--- src/rtl/seg7_pkg.sv ---
// Shared definitions for the 7-segment display bus: segment patterns for each
// hex digit and the capture FSM state type.
package seg7_pkg;

    localparam logic [6:0] SEG_0 = 7'h3F;
    localparam logic [6:0] SEG_1 = 7'h06;
    localparam logic [6:0] SEG_2 = 7'h5B;
    localparam logic [6:0] SEG_3 = 7'h4F;
    localparam logic [6:0] SEG_4 = 7'h66;
    localparam logic [6:0] SEG_5 = 7'h6D;
    localparam logic [6:0] SEG_6 = 7'h7D;
    localparam logic [6:0] SEG_7 = 7'h07;
    localparam logic [6:0] SEG_8 = 7'h7F;
    localparam logic [6:0] SEG_9 = 7'h6F;
    localparam logic [6:0] SEG_A = 7'h77;
    localparam logic [6:0] SEG_B = 7'h7C;
    localparam logic [6:0] SEG_C = 7'h39;
    localparam logic [6:0] SEG_D = 7'h5E;
    localparam logic [6:0] SEG_E = 7'h79;
    localparam logic [6:0] SEG_F = 7'h71;

    typedef enum logic [1:0] {
        S_SYNC,
        S_SETTLE,
        S_HOLD
    } state_e;

endpackage

--- src/rtl/seg7_capture_if.sv ---
// Display-bus side of the capture block: scanned digit/segment lines in,
// committed frame and status pulses out.
interface seg7_capture_if #(
    parameter int NUM_DIG = 4
);
    logic [NUM_DIG-1:0]   an_i;
    logic [6:0]           seg_i;
    logic [4*NUM_DIG-1:0] digits_o;
    logic                 frame_valid_o;
    logic                 err_o;
    logic                 seq_err_o;

    modport master (
        output an_i, seg_i,
        input  digits_o, frame_valid_o, err_o, seq_err_o
    );

    modport slave (
        input  an_i, seg_i,
        output digits_o, frame_valid_o, err_o, seq_err_o
    );
endinterface

--- src/rtl/seg7_enc.sv ---
// Reverse segment mapping: 7-bit pattern to hex value, valid low for any
// pattern outside the 16-entry table (including blank).
module seg7_enc
    import seg7_pkg::*;
(
    input  logic [6:0] seg_i,
    output logic       valid_o,
    output logic [3:0] val_o
);

    always_comb begin
        // NOTE: defaults first so every path assigns both outputs; no latch is inferred.
        valid_o = 1'b1;
        val_o   = 4'h0;
        case (seg_i)
            SEG_0:   val_o = 4'h0;
            SEG_1:   val_o = 4'h1;
            SEG_2:   val_o = 4'h2;
            SEG_3:   val_o = 4'h3;
            SEG_4:   val_o = 4'h4;
            SEG_5:   val_o = 4'h5;
            SEG_6:   val_o = 4'h6;
            SEG_7:   val_o = 4'h7;
            SEG_8:   val_o = 4'h8;
            SEG_9:   val_o = 4'h9;
            SEG_A:   val_o = 4'hA;
            SEG_B:   val_o = 4'hB;
            SEG_C:   val_o = 4'hC;
            SEG_D:   val_o = 4'hD;
            SEG_E:   val_o = 4'hE;
            SEG_F:   val_o = 4'hF;
            default: valid_o = 1'b0;
        endcase
    end

endmodule

--- src/rtl/seg7_capture.sv ---
// Monitors a time-multiplexed 7-segment bus, accepts each digit once it has
// been stable long enough, and publishes the decoded frame with a valid pulse.
module seg7_capture
    import seg7_pkg::*;
#(
    parameter int NUM_DIG    = 4,
    parameter int STABLE_CYC = 4
) (
    input  logic           clk,
    input  logic           rst_n,
    seg7_capture_if.slave  bus
);

    localparam int IDX_W = $clog2(NUM_DIG);
    localparam int CNT_W = $clog2(STABLE_CYC);
    localparam logic [IDX_W-1:0] IDX_LAST = IDX_W'(NUM_DIG - 1);
    localparam logic [CNT_W-1:0] CNT_LAST = CNT_W'(STABLE_CYC - 1);
    localparam logic [CNT_W-1:0] CNT_MAX  = '1;

    state_e               state_q, state_d;
    logic [NUM_DIG-1:0]   an_q, an_d;
    logic [6:0]           seg_q, seg_d;
    logic [IDX_W-1:0]     idx_q, idx_d;
    logic [CNT_W-1:0]     cnt_q, cnt_d;
    logic [4*NUM_DIG-1:0] shadow_q, shadow_d;
    logic [NUM_DIG-1:0]   bad_q, bad_d;
    logic [4*NUM_DIG-1:0] digits_q, digits_d;
    logic                 err_q, err_d;
    logic                 fv_q, fv_d;
    logic                 seq_err_q, seq_err_d;

    logic                 enc_valid;
    logic [3:0]           enc_val;
    logic [IDX_W-1:0]     idx_nxt;
    logic [NUM_DIG-1:0]   sel_bit, next_bit;
    logic                 eq, an_zero;

    seg7_enc u_enc (
        .seg_i   (bus.seg_i),
        .valid_o (enc_valid),
        .val_o   (enc_val)
    );

    assign idx_nxt  = (idx_q == IDX_LAST) ? '0 : idx_q + 1'b1;
    assign sel_bit  = NUM_DIG'(1) << idx_q;
    assign next_bit = NUM_DIG'(1) << idx_nxt;
    assign eq       = (bus.an_i == an_q) && (bus.seg_i == seg_q);
    assign an_zero  = (bus.an_i == '0);

    always_comb begin
        an_d      = bus.an_i;
        seg_d     = bus.seg_i;
        state_d   = state_q;
        idx_d     = idx_q;
        cnt_d     = cnt_q;
        shadow_d  = shadow_q;
        bad_d     = bad_q;
        digits_d  = digits_q;
        err_d     = err_q;
        fv_d      = 1'b0;
        seq_err_d = 1'b0;

        case (state_q)
            S_SYNC: begin
                if (bus.an_i == NUM_DIG'(1)) begin
                    idx_d   = '0;
                    cnt_d   = '0;
                    state_d = S_SETTLE;
                end
            end

            S_SETTLE: begin
                if (bus.an_i == sel_bit) begin
                    if (!eq) begin
                        cnt_d = '0;
                    end else if (cnt_q == CNT_LAST) begin
                        shadow_d[4*idx_q +: 4] = enc_val;
                        bad_d[idx_q]           = ~enc_valid;
                        state_d                = S_HOLD;
                        // The last digit commits together with the rest of the shadow frame.
                        if (idx_q == IDX_LAST) begin
                            digits_d = shadow_d;
                            err_d    = |bad_d;
                            fv_d     = 1'b1;
                        end
                    end else if (cnt_q != CNT_MAX) begin
                        cnt_d = cnt_q + 1'b1;
                    end
                end else if (an_zero) begin
                    cnt_d = '0;
                end else begin
                    seq_err_d = 1'b1;
                    shadow_d  = '0;
                    bad_d     = '0;
                    state_d   = S_SYNC;
                end
            end

            S_HOLD: begin
                if (!(bus.an_i == sel_bit || an_zero)) begin
                    if (bus.an_i == next_bit) begin
                        idx_d   = idx_nxt;
                        cnt_d   = '0;
                        state_d = S_SETTLE;
                    end else begin
                        seq_err_d = 1'b1;
                        shadow_d  = '0;
                        bad_d     = '0;
                        state_d   = S_SYNC;
                    end
                end
            end

            default: state_d = S_SYNC;
        endcase
    end

    // NOTE: the shadow frame is a handful of flops, so it is cleared on reset and a
    // partial frame can never leak into a later commit.
    always_ff @(posedge clk or negedge rst_n) begin
        if (!rst_n) begin
            state_q   <= S_SYNC;
            an_q      <= '0;
            seg_q     <= '0;
            idx_q     <= '0;
            cnt_q     <= '0;
            shadow_q  <= '0;
            bad_q     <= '0;
            digits_q  <= '0;
            err_q     <= 1'b0;
            fv_q      <= 1'b0;
            seq_err_q <= 1'b0;
        end else begin
            // NOTE: non-blocking so every flop samples the pre-edge value of the others.
            state_q   <= state_d;
            an_q      <= an_d;
            seg_q     <= seg_d;
            idx_q     <= idx_d;
            cnt_q     <= cnt_d;
            shadow_q  <= shadow_d;
            bad_q     <= bad_d;
            digits_q  <= digits_d;
            err_q     <= err_d;
            fv_q      <= fv_d;
            seq_err_q <= seq_err_d;
        end
    end

    assign bus.digits_o      = digits_q;
    assign bus.frame_valid_o = fv_q;
    assign bus.err_o         = err_q;
    assign bus.seq_err_o     = seq_err_q;

endmodule
--- src/flat_wrapper.sv ---
// flat-port wrapper written by rule: the top's interface ports become plain ports
module seg7_capture_flat import seg7_pkg::*;
#(
    parameter int NUM_DIG    = 4,
    parameter int STABLE_CYC = 4
)
  (clk, rst_n, bus_an_i, bus_seg_i, bus_digits_o, bus_frame_valid_o, bus_err_o, bus_seq_err_o);
  seg7_capture_if #(.NUM_DIG(NUM_DIG)) bus_i ();
  input  logic clk;
  input  logic rst_n;
  input wire logic [$bits(bus_i.an_i)-1:0] bus_an_i;
  input wire logic [$bits(bus_i.seg_i)-1:0] bus_seg_i;
  output wire logic [$bits(bus_i.digits_o)-1:0] bus_digits_o;
  output wire logic [$bits(bus_i.frame_valid_o)-1:0] bus_frame_valid_o;
  output wire logic [$bits(bus_i.err_o)-1:0] bus_err_o;
  output wire logic [$bits(bus_i.seq_err_o)-1:0] bus_seq_err_o;
  assign bus_i.an_i = bus_an_i;
  assign bus_i.seg_i = bus_seg_i;
  assign bus_digits_o = bus_i.digits_o;
  assign bus_frame_valid_o = bus_i.frame_valid_o;
  assign bus_err_o = bus_i.err_o;
  assign bus_seq_err_o = bus_i.seq_err_o;
  seg7_capture #(.NUM_DIG(NUM_DIG), .STABLE_CYC(STABLE_CYC)) u_core (.clk(clk), .rst_n(rst_n), .bus(bus_i));
endmodule
--- config.mk ---
export PLATFORM = asap7
export DESIGN_NAME = seg7_capture_flat
export DESIGN_NICKNAME = d
export VERILOG_FILES = /design/src/rtl/seg7_pkg.sv /design/src/rtl/seg7_capture_if.sv /design/src/rtl/seg7_enc.sv /design/src/rtl/seg7_capture.sv /design/src/flat_wrapper.sv
export SDC_FILE = /design/constraint.sdc
export NUM_CORES = 1
export LEC_CHECK = 0
export ABC_AREA = 1
export BUFFER_PORTS_ARGS = -buffer_cell BUFx4_ASAP7_75t_R
export CAP_MARGIN = 0
export CORE_MARGIN = 1
export CORE_UTILIZATION = 60
export CORNER = TC
export CTS_BUF_LIST = BUFx4_ASAP7_75t_R
export CTS_CLUSTER_SIZE = 12
export DETAILED_ROUTE_END_ITERATION = 8
export PLACE_DENSITY = 0.88
export SYNTH_ARGS = -nofsm -noshare
export SYNTH_HDL_FRONTEND = slang
export SYNTH_HIERARCHICAL = 1
export SYNTH_MINIMUM_KEEP_SIZE = 0
export SYNTH_SLANG_ARGS = --single-unit
--- constraint.sdc ---
# times in ps, capacitances in fF
create_clock -name clk -period 414 [get_ports clk]
set_input_delay 62.1 -clock clk [delete_from_list [all_inputs] [get_ports clk]]
set_output_delay 62.1 -clock clk [all_outputs]
set_load 0.5 [all_outputs]
---- Yosys cells after proc, flatten, opt, wreduce, memory -nomap -nowiden ----
Cells that the tools add are included.
W data, S select, Z words.
cells by class
  add/subtract/negate cells ............... 3
  multiply operators ...................... 0
  divide/modulo/power cells ............... 0
  order comparisons ....................... 2
  equal/unequal tests ..................... 36
  shift-type cells ........................ 4
  multiplexer cells ....................... 51
  bitwise logic cells ..................... 1
  reduce and logical (&&, ||, !) cells .... 15
operators by type and width
  operator                   number
  $mux W16                   6
  $eq A7 B7 Y1 const B       12
  $pmux W4 S15               1
  $mux W2                    17
  $neg A4 Y34                1
  $shift A4 B34 Y16 const A  1
  $shiftx A4 B34 Y16         1
  $pmux W16 S2               1
  $mux W4                    6
  $bwmux W16                 1
  $reduce_or A16 Y1          1
  $eq A7 B3 Y1 const B       2
  $eq A7 B6 Y1 const B       2
  $eq A4 B4 Y1               3
  $mux W1                    12
  $pmux W2 S3                2
  $reduce_and A5 Y1          2
  $ne A4 B4 Y1 const B       2
  $pmux W4 S2                1
  $shl A1 B2 Y4 const A      2
  $eq A7 B7 Y1               1
  $reduce_and A7 Y1          1
  $eq A2 B2 Y1 const B       3
  $ne A2 B2 Y1 const B       3
  other kinds (23)           28
word-level totals
  bits in registers ....................... 56
  latch bits .............................. 0
  bits in writable memories ............... 0
  bits in read-only memories .............. 0
  input port bits ......................... 13
  memories ................................ 0

---- Longest topological paths before layout ----
Gate-level depths: netlist of run 1.
  depth in word-level cells ............... 9
  gate-level depth with buffers ........... 13
  gate-level depth less buffers ........... 13

---- By module ----
Netlist of run 1, hierarchy kept.
by module, submodules not included
  module        times used  cells each  area each (µm²)
  seg7_capture  1           422         59.647
  seg7_enc      1           66          7.757

---- Least setup slack after synthesis of run 1 ----
No wires, ideal clock.
  kind .................................... input-to-reg
  start ................................... input port bus_seg_i[4]
  end ..................................... register u_core.shadow_q[2]
  arrival time ............................ 290.0 ps
  data required time ...................... 391.5 ps
  setup slack ............................. 101.5 ps
  stages on the path ...................... 12
  path buffers ............................ 1
  cell sequence ........................... BUFx4f > INVx4 > NOR3x2 > NAND2x2 > NAND2x1 > NOR3x2 > INVx2 > AND3x1 > AO21x1 > AND3x1 > NAND3x1 > NAND2x1
between the ends
  cells in the longest elaborated chain, start to end .. 8
  elaborated cells between the ends (all ways) .. 26
ends and longest elaborated chain
  element                               RTL line             RTL
  from (decl)                           flat_wrapper.sv:12   input wire logic [$bits(bus_i.seg_i)-1:0] bus_seg_i;
  $eq A7 B7 Y1 (tied with other cells)  seg7_enc.sv:15       case (seg_i)
  $pmux W4 S15 *                        seg7_enc.sv:15
  via u_core.enc_val[2]                 seg7_capture.sv:33   logic [3:0] enc_val;
  $shiftx A4 B34 Y16 *                  seg7_capture.sv:77   shadow_d[4*idx_q +: 4] = enc_val;
  $bwmux W16 *                          seg7_capture.sv:77
  $mux W16 *                            seg7_capture.sv:76   end else if (cnt_q == CNT_LAST) begin
  $mux W16 *                            seg7_capture.sv:74   if (!eq) begin
  $mux W16 *                            seg7_capture.sv:73   if (bus.an_i == sel_bit) begin
  $pmux W16 S2 *                        seg7_capture.sv:63   case (state_q)
  to (signal assigned)                  seg7_capture.sv:140  shadow_q <= shadow_d;
  to (decl)                             seg7_capture.sv:25   logic [4*NUM_DIG-1:0] shadow_q, shadow_d;
Mark *: on every way through the listed nets, which the timed path passes. The rest lies on a longest branch. The select of a mux whose other input is x is not followed.
A chain may end at the register's enable or synchronous reset.

---- Worst setup path in the final report of run 1 ----
  start ................................... register u_core.idx_q[1]
  end ..................................... register u_core.shadow_q[15]
between the ends
  cells in the longest elaborated chain, start to end .. 7
  elaborated cells between the ends (all ways) .. 22
ends and longest elaborated chain
  element                                                         RTL line             RTL
  from (decl)                                                     seg7_capture.sv:23   logic [IDX_W-1:0] idx_q, idx_d;
  from (signal assigned)                                          seg7_capture.sv:138  idx_q <= idx_d;
  $neg A4 Y34                                                     seg7_capture.sv:77
  $shiftx A4 B34 Y16 / $shift A4 B34 Y16 (equally long branches)  seg7_capture.sv:77
  $bwmux W16                                                      seg7_capture.sv:77
  $mux W16                                                        seg7_capture.sv:76
  $mux W16                                                        seg7_capture.sv:74
  $mux W16                                                        seg7_capture.sv:73
  $pmux W16 S2                                                    seg7_capture.sv:63
Several ways; a longest one is shown, not always the timed one. The select of a mux whose other input is x is not followed.

==> results of run 1 <==
==> flip-flops by register name (all words and copies together), names as in the netlist <==
| signal | cells |
|---|---|
| u_core/bad_q | 4 |
| u_core/seg_q | 7 |
| u_core/bus.seq_err_o | 1 |
| u_core/bus.digits_o | 16 |
| u_core/shadow_q | 16 |
| u_core/bus.frame_valid_o | 1 |
| u_core/state_q | 2 |
| u_core/cnt_q | 2 |
| u_core/idx_q | 2 |
| u_core/an_q | 4 |
| u_core/bus.err_o | 1 |
==> power breakdown <==
part	internal, W	leakage [nW]	switching, W
Clock	0.0000322	0.964	0.0000527
Combinational	0.0000451	47.3	0.000108
Sequential	0.000109	8.34	0.00000808
==> cell families after synthesis <==
| kind of cell | share of synthesized area |
|---|---|
| XOR/XNOR | 0.0335 |
| other | 0.000649 |
| AO/OA/AOI/OAI | 0.130 |
| AND/OR/NAND/NOR | 0.431 |
| buffers and inverters | 0.0898 |
| flip-flops | 0.315 |
==> worst max-delay path: cells and delay by family (launching register included) <==
kind	cells	cell delay [ps]
buf+inv	3	116
flops	1	96
simple gates	5	112
compound gates	2	35
==> path summary, 6_finish.rpt <==
check	startpoint	endpoint	slack (ps)	cells after the start
worst max register to register	u_core/idx_q[1]	u_core/shadow_q[15]	32	10
worst max-delay path	u_core/idx_q[1]	u_core/shadow_q[15]	32	10
worst min-delay path	bus_an_i[2]	u_core/an_q[2]	8	1
max in group asynchronous	rst_n	u_core/seg_q[2]	356	1
min in group asynchronous	rst_n	u_core/bus.digits_o[8]	20	1
worst min register to register	u_core/shadow_q[1]	u_core/shadow_q[1]	63	3
==> per-stage QoR <==
stage / instances / power, W / hold WS [ps] / util
floorplan: 543 / 0.000251 / 40.9 / -
global placement: 644 / 0.000271 / 64.9 / 0.689
detailed placement: 644 / 0.000274 / 65.3 / 0.689
CTS: 652 / 0.000356 / 9.59 / 0.696
global route: 652 / 0.000367 / 7.53 / 0.696
finish: 652 / 0.000356 / 8.43 / 0.696
==> cell usage in the layout, fill, tap and decap left out, drive strengths merged <==
cell type and count:
AND2 9, AND3 22, AND4 1, AO21 22
AOI21 8, AOI22 3, BUF 54, DFFASRHQN 56
INV 79, NAND2 85, NAND3 46, NOR2 62
NOR3 9, OA21 2, OAI21 45, OR3 3
TIEHI 56, XNOR2 10, XOR2 4
==> final cells by class <==
class / count / area (um2)
clock buffers: 7 / 0.714
clock inverters: 1 / 0.102
fillers: 546 / 32.8
inverters: 78 / 3.63
multi-input cells: 331 / 40.1
flip-flops and latches: 56 / 21.2
well taps: 76 / 2.22
tie cells: 56 / 2.45
repair buffers: 47 / 4.80
==> layer usage <==
layer  global-route usage  vias to the layer above
M3                  0.202                      221
M2                  0.199                     2334
M5                 0.0148                        0
M7                      0                        -
M6                      0                        0
M4                 0.0182                       17
M1                      -                     1629
==> flow_summary_export.csv, run 1 <==
group,metric,value,unit
die,die-area,159,um2
die,rows,38,
finish,antenna-diode-count,0,
pwr,vdd_drop_max,2350,uV
global_routing,grt_use_total,0.0899,
yosys,synthesis.area,67.4,um2
worst_setup_path,critPathSlowestCell,"DFFASRHQNx1",
sta,max_freq,2620,MHz
clocking,insertion_delay,61,ps
yosys,synth_ff_type,"DFFASRHQNx1",
route,m2Wirelength,395,um
route,first_pass_iters,4,
clocking,cts_root_buf,"BUFx4",
die,ioPinCount,32,
placement,gp_congestion,0.549,
clocking,htreeDepth,2,
route,postRouteWirelength,1.14,mm
sta,hold_viol,0,
clocking,tritoncts,"built",
sta,drv_slew,0,
global_routing,first_global_vias,3988,
sta,skew,5.09,ps
worst_hold_path,hold_path.class,"in -> reg",
sta,fin_ws,31.7,ps
yosys,yosysWarningCount,34,
worst_setup_path,crit_type,"reg -> reg",
yosys,yosys-top-cells-count,"67 x INVx1, 58 x NAND2x1, 56 x DFFASRHQNx1",
finish,nNetsFinal,588,
outcome,status,"finished, final reports clean",
placement,hpwl,877,um
yosys,synthTopCellsByArea,"DFFASRHQNx1 31%, NAND3x1 7.9%, OAI21x1 7.8%, NAND2x1 7.5%, NOR2x1 7.0%",
pwr,powerDensity,4730,mW/mm2
route,drc,0,
placement,numPortBuffers,31,
route,vias_per_cell,6.44,
yosys,synth_top_cell_area_share,0.315,
sta,rsz0062_at_grt,"false",
worst_setup_path,crit_path_max_fanout,11,
sta,tns,0,ps
yosys,ys_async_sr_fraction,1.00,
job,cap_violations,0,
sta,finalCritPeriodShare,0.923,
worst_setup_path,crit_path_max_incr_delay,96,ps
clocking,cts_sinks,56,
global_routing,grt_start_max_net_pins,57,
die,fp.dieW,12.6,um
die,fp.dieH,12.6,um
placement,postPlaceCellArea,74.4,um2
finish,areaGrowthSynthToFinish,11.6,%
pwr,power_leakage,56.6,nW
route,wl_m4,96,um
worst_setup_path,cp.required,457,ps
worst_setup_path,cp_cell_sequence,"BUFx3, NAND2x2, AOI22x1, NAND2x1, OAI21x1, AND2x4, INVx2, BUFx3, NAND3x1, NAND2x1",
finish,final_area,75.2,um2
clocking,holdBufCountCts,0,
yosys,syn_area_per_cell,0.138,um2
sta,finalSetupViolCount,0,
yosys,yosys.area.top_type,"DFFASRHQNx1",
route,postRouteAntennaNets,0,
yosys,synth-seq-cells,56,
route,highest_layer,"M5",
route,post_drt_wl_per_cell,1.74,um
placement,place_ws,37.8,ps
clocking,cts_buffers,5,
die,core,108,um2
worst_setup_path,cp.arrival,425,ps
yosys,synthCells,488,
route,vias,4201,
sta,period_needed,382,ps
yosys,netlist-cell-type-count,33,
sta,worst_slew_pin_slew,142,ps
clocking,clock_path_buffers,2,
worst_setup_path,cp-start-kind,"register",
yosys,synth_most_common_cell,"INVx1",
clocking,cts_setup_buffers,0,
clocking,cts-resized-gates,0,
clocking,path_clk_slew,32,ps
route,wl_m3,627,um
worst_setup_path,end_kind,"register",
global_routing,globalRouteOverflowTotal,0,
sta,slew_headroom,0.557,
global_routing,grt_pass1_wl,1.90,mm
die,initial_utilization,0.624,
finish,drive_gt1_frac,0.247,
yosys,ys_seq_area_frac,0.315,
route,drt_iter0_drc,35,
Note: power is estimated with default switching activity, not from simulation.
==> inputs of run 2 (changes only) <==
PLACE_DENSITY = 0.81   (was 0.88)
==> run 2 against run 1 <==
  * Global-route usage decreased by 0.20 points
  * Worst setup slack better by 5.1 ps
  * Combinational power down 4%
  * Critical path type unchanged
==> flow_summary_export.csv, run 2 (synthesized netlist as in run 1, its figures left out) <==
group,metric,value,unit
route,postRouteAntennaNets,0,
worst_setup_path,crit_path_max_fanout,20,
clocking,cts_root_buf,"BUFx4",
finish,nNetsFinal,583,
route,vias_per_cell,6.40,
clocking,holdBufCountCts,0,
sta,tns,0,ps
route,post_drt_wl_per_cell,1.69,um
finish,nFillCells,581,
route,first_pass_iters,3,
route,drc,0,
clocking,cts_buffers,5,
global_routing,grt_use_total,0.0879,
worst_setup_path,cp_top_family,"buffers and inverters",
sta,period_needed,377,ps
finish,areaGrowthSynthToFinish,10.7,%
clocking,htreeDepth,2,
route,vias,4144,
die,rows,38,
sta,worst_slew_pin_slew,146,ps
placement,gp_congestion,0.549,
die,ioPinCount,32,
sta,finalSetupViolCount,0,
clocking,path_clk_slew,33,ps
die,fp.dieW,12.6,um
die,fp.dieH,12.6,um
global_routing,grt_pass1_wl,1.86,mm
clocking,clock_path_buffers,2,
sta,max_freq,2650,MHz
pwr,powerDensity,4610,mW/mm2
pwr,power_leakage,55.4,nW
clocking,insertion_delay,62,ps
job,cap_violations,0,
sta,finalCritPeriodShare,0.911,
finish,drive_gt1_frac,0.240,
sta,hold_viol,0,
global_routing,first_global_vias,3972,
sta,slew_headroom,0.544,
worst_hold_path,hold_path.class,"in -> reg",
worst_setup_path,crit_path_max_incr_delay,60,ps
global_routing,grt_start_max_net_pins,57,
worst_setup_path,cp-start-kind,"register",
worst_setup_path,cp.arrival,420,ps
route,wl_m4,74,um
finish,antenna-diode-count,0,
clocking,tritoncts,"built",
worst_setup_path,end_kind,"register",
finish,final_common_cell,"INVx1",
clocking,cts_sinks,56,
die,die-area,159,um2
placement,hpwl,859,um
global_routing,globalRouteOverflowTotal,0,
worst_setup_path,crit_type,"reg -> reg",
clocking,cts_setup_buffers,0,
route,drt_iter0_drc,31,
worst_setup_path,critPathSlowestCell,"DFFASRHQNx1",
sta,drv_slew,0,
finish,layout_common_cells,"67 x INVx1, 58 x NAND2x1, 56 x DFFASRHQNx1, 56 x TIEHIx1, 54 x NOR2x1",
sta,whs,9.85,ps
pwr,vdd_drop_max,2740,uV
worst_setup_path,cp.required,457,ps
placement,numPortBuffers,31,
die,initial_utilization,0.624,
clocking,cts-resized-gates,0,
route,m2Wirelength,407,um
die,core,108,um2
outcome,status,"finished, final reports clean",
route,wl_m3,595,um
worst_setup_path,cp.buffers_inverters,4,
sta,skew,5.48,ps
worst_setup_path,cp_cell_sequence,"BUFx3, INVx4, AOI21x1, NOR2x1, NAND2x2, NOR2x2, AOI21x1, INVx1, NAND2x1, BUFx3, OAI21x1, NAND2x1",
route,postRouteWirelength,1.09,mm
finish,utilization,0.691,
sta,rsz0062_at_grt,"false",
[run 2: worst paths after layout]
check / start / to / slack, ps / depth (start not counted)
worst max-delay path: u_core/idx_q[0] / u_core/shadow_q[8] / 37 / 12
worst min-delay path: bus_an_i[2] / u_core/an_q[2] / 10 / 1
worst max register to register: u_core/idx_q[0] / u_core/shadow_q[8] / 37 / 12
worst min register to register: u_core/shadow_q[4] / u_core/shadow_q[4] / 64 / 3
max in group asynchronous: rst_n / u_core/bus.digits_o[3] / 356 / 1
min in group asynchronous: rst_n / u_core/bus.digits_o[9] / 18 / 1
[run 2: layout make-up]
class	instances	area [um2]	share of cell area
Clock inverter	3	0.277	0.00371
Clock buffer	5	0.510	0.00684
Timing Repair Buffer	42	4.24	0.0568
Inverter	78	3.63	0.0486
Tie cell	56	2.45	0.0328
Sequential cell	56	21.2	0.284
Tap cell	76	2.22	0.0297
Multi-Input combinational cell	331	40.1	0.537
[run 2: through the flow]
| step | worst slack [ps] | cell area [um2] | instances | power [W] |
|---|---|---|---|---|
| 6_report | 36.8 | 74.6 | 647 | 0.000344 |
| 5_1_grt | 27.9 | 74.6 | 647 | 0.000357 |
| 4_1_cts | 44.5 | 74.6 | 647 | 0.000346 |
| 3_5_place_dp | 44.9 | 73.8 | 639 | 0.000267 |
| 3_3_place_gp | 49.7 | 73.8 | 639 | 0.000266 |
| 2_1_floorplan | 102 | 69.8 | 543 | 0.000251 |
[run 2: layer usage]
metal,share of wire,GRT usage,vias up
M1,-,-,1619
M2,0.37,0.198,2336
M3,0.54,0.192,170
M4,0.068,0.0202,19
M5,0.016,0.0153,0
M6,0,0,0
M7,0,0,-
[run 2: where the power goes]
| part | switching (W) | internal, W |
|---|---|---|
| clock | 0.0000548 | 0.0000263 |
| combinational | 0.000108 | 0.0000398 |
| sequential | 0.00000622 | 0.000109 |
==> inputs of run 3 (changes only) <==
PLACE_DENSITY = 0.86   (was 0.81)
clock period = 473 ps   (was 414 ps; I/O delays follow)
==> run 3 against run 2 <==
  * Critical path depth decreased by 2
  * Largest power group unchanged
  * Hold slack better by 10 ps
  * Final area decreased by 0.51%
  * Sequential cell count did not move
  * Non-clock buffer count fell by 3
  * Clock-buffer cell count rose by 1
==> flow_summary_export.csv, run 3 (synthesized netlist as in run 1, its figures left out) <==
group,metric,value,unit
outcome,status,"finished, final reports clean",
route,postRouteWirelength,1.15,mm
finish,final_common_cell,"INVx1",
sta,rsz0062_at_grt,"false",
route,first_pass_iters,4,
route,post_drt_wl_per_cell,1.79,um
worst_setup_path,cp-start-kind,"register",
route,drt_iter0_drc,73,
placement,numPortBuffers,31,
die,rows,38,
clocking,holdBufCountCts,0,
worst_setup_path,cp_top_family,"simple AND/OR/NAND/NOR gates",
clocking,cts_sinks,56,
clocking,clock_path_buffers,2,
global_routing,grt_pass1_wl,1.93,mm
sta,finalCritPeriodShare,0.927,
sta,slew_headroom,0.533,
route,wl_m3,625,um
die,ioPinCount,32,
worst_setup_path,cp_cell_sequence,"INVx4, NOR2x2, INVx1, AOI22x1, NAND2x1, OAI21x1, AND2x4, INVx2, NAND3x1, NAND2x1",
route,drc,0,
worst_setup_path,reg2reg_to,"u_core/shadow_q[5]",
pwr,power_leakage,54.7,nW
finish,layout_common_cells,"67 x INVx1, 58 x NAND2x1, 56 x DFFASRHQNx1, 56 x TIEHIx1, 54 x NOR2x1",
sta,whs,20.3,ps
sta,max_freq,2280,MHz
sta,finalSetupViolCount,0,
clocking,path_clk_slew,29,ps
sta,hold_viol,0,
route,m2Wirelength,408,um
route,wl_m4,92,um
worst_setup_path,critPathSlowestCell,"DFFASRHQNx1",
worst_setup_path,r2r_start,"u_core/idx_q[0]",
sta,worst_slew_pin_slew,149,ps
finish,drive_gt1_frac,0.235,
worst_setup_path,crit_type,"reg -> reg",
worst_setup_path,crit_path_max_fanout,22,
pwr,powerDensity,3970,mW/mm2
die,initial_utilization,0.624,
finish,utilization,0.687,
route,vias,4168,
finish,nNetsFinal,580,
route,vias_per_cell,6.48,
global_routing,globalRouteOverflowTotal,0,
sta,skew,3.92,ps
die,die-area,159,um2
worst_setup_path,end_kind,"register",
sta,drv_slew,0,
sta,tns,0,ps
clocking,cts_setup_buffers,0,
worst_hold_path,min_to,"u_core/an_q[2]",
global_routing,grt_use_total,0.0918,
worst_hold_path,hold_path.class,"in -> reg",
worst_hold_path,hold_depth,1,
clocking,cts_root_buf,"BUFx4",
clocking,cts-resized-gates,0,
pwr,vdd_drop_max,2160,uV
die,fp.dieH,12.6,um
route,postRouteAntennaNets,0,
worst_setup_path,worst_r2r_path_depth,10,
worst_setup_path,cp_common_cell,"NAND2x1",
route,highest_layer,"M5",
clocking,tritoncts,"built",
worst_setup_path,cp.buffers_inverters,3,
die,fp.dieW,12.6,um
finish,antenna-diode-count,0,
clocking,cts_buffers,5,
sta,period_needed,438,ps
worst_hold_path,hold_start,"bus_an_i[2]",
global_routing,grt_start_max_net_pins,57,
die,core,108,um2
worst_setup_path,crit_path_max_incr_delay,104,ps
worst_setup_path,rrSetupSlack,35,ps
clocking,insertion_delay,60,ps
placement,gp_congestion,0.553,
global_routing,first_global_vias,3975,
worst_setup_path,cp.arrival,493,ps
finish,areaGrowthSynthToFinish,10.2,%
placement,hpwl,858,um
worst_setup_path,cp.required,528,ps
job,cap_violations,0,
clocking,htreeDepth,2,
==> run 3: changes by cell type in the layout (fill, tap and decap cells not counted) <==
cell and delta:
INVx3 -1, BUFx4 +1, INVx5 -2, INVx2 +1, BUFx3 -3
==> run 3: metrics by stage <==
step / std cells / setup slack [ps] / total power [W] / cell area (um2)
4_1_cts: 643 / 46.4 / 0.000296 / 74.3
2_1_floorplan: 543 / 152 / 0.000220 / 69.8
6_report: 643 / 34.7 / 0.000295 / 74.3
3_5_place_dp: 636 / 43.8 / 0.000231 / 73.6
5_1_grt: 643 / 22.7 / 0.000305 / 74.3
3_3_place_gp: 636 / 54.4 / 0.000230 / 73.6
==> run 3: metal layers <==
metal | vias up | GRT usage
M5 | 0 | 0.0204
M1 | 1613 | -
M2 | 2355 | 0.200
M7 | - | 0
M3 | 181 | 0.202
M4 | 19 | 0.0222
M6 | 0 | 0
==> run 3: cell type report <==
type	instances	area, um2
multi-input combinational	331	40.1
fill	592	33.8
sequential	56	21.2
timing repair buffer	39	3.98
inverter	78	3.63
tie	56	2.45
tap	76	2.22
clock buffer	6	0.612
clock inverter	1	0.0583
==> run 3: how the worst max path moves through the flow <==
| stage | startpoint | endpoint | slack, ps | depth (start not counted) |
|---|---|---|---|---|
| 4_1_cts | u_core/idx_q[0] | u_core/shadow_q[5] | 46 | 11 |
| 2_1_floorplan | bus_seg_i[4] | u_core/shadow_q[2] | 152 | 12 |
| 6_report | u_core/idx_q[0] | u_core/shadow_q[5] | 35 | 10 |
| 5_1_grt | u_core/idx_q[0] | u_core/shadow_q[5] | 23 | 10 |
| 3_5_place_dp | u_core/idx_q[0] | u_core/shadow_q[5] | 44 | 11 |
| 3_3_place_gp | u_core/idx_q[0] | u_core/shadow_q[5] | 54 | 10 |
==> run 3: where the power goes <==
part	internal [W]	switching, W
clock network	0.0000237	0.0000426
logic	0.0000330	0.0000928
registers	0.0000960	0.00000705
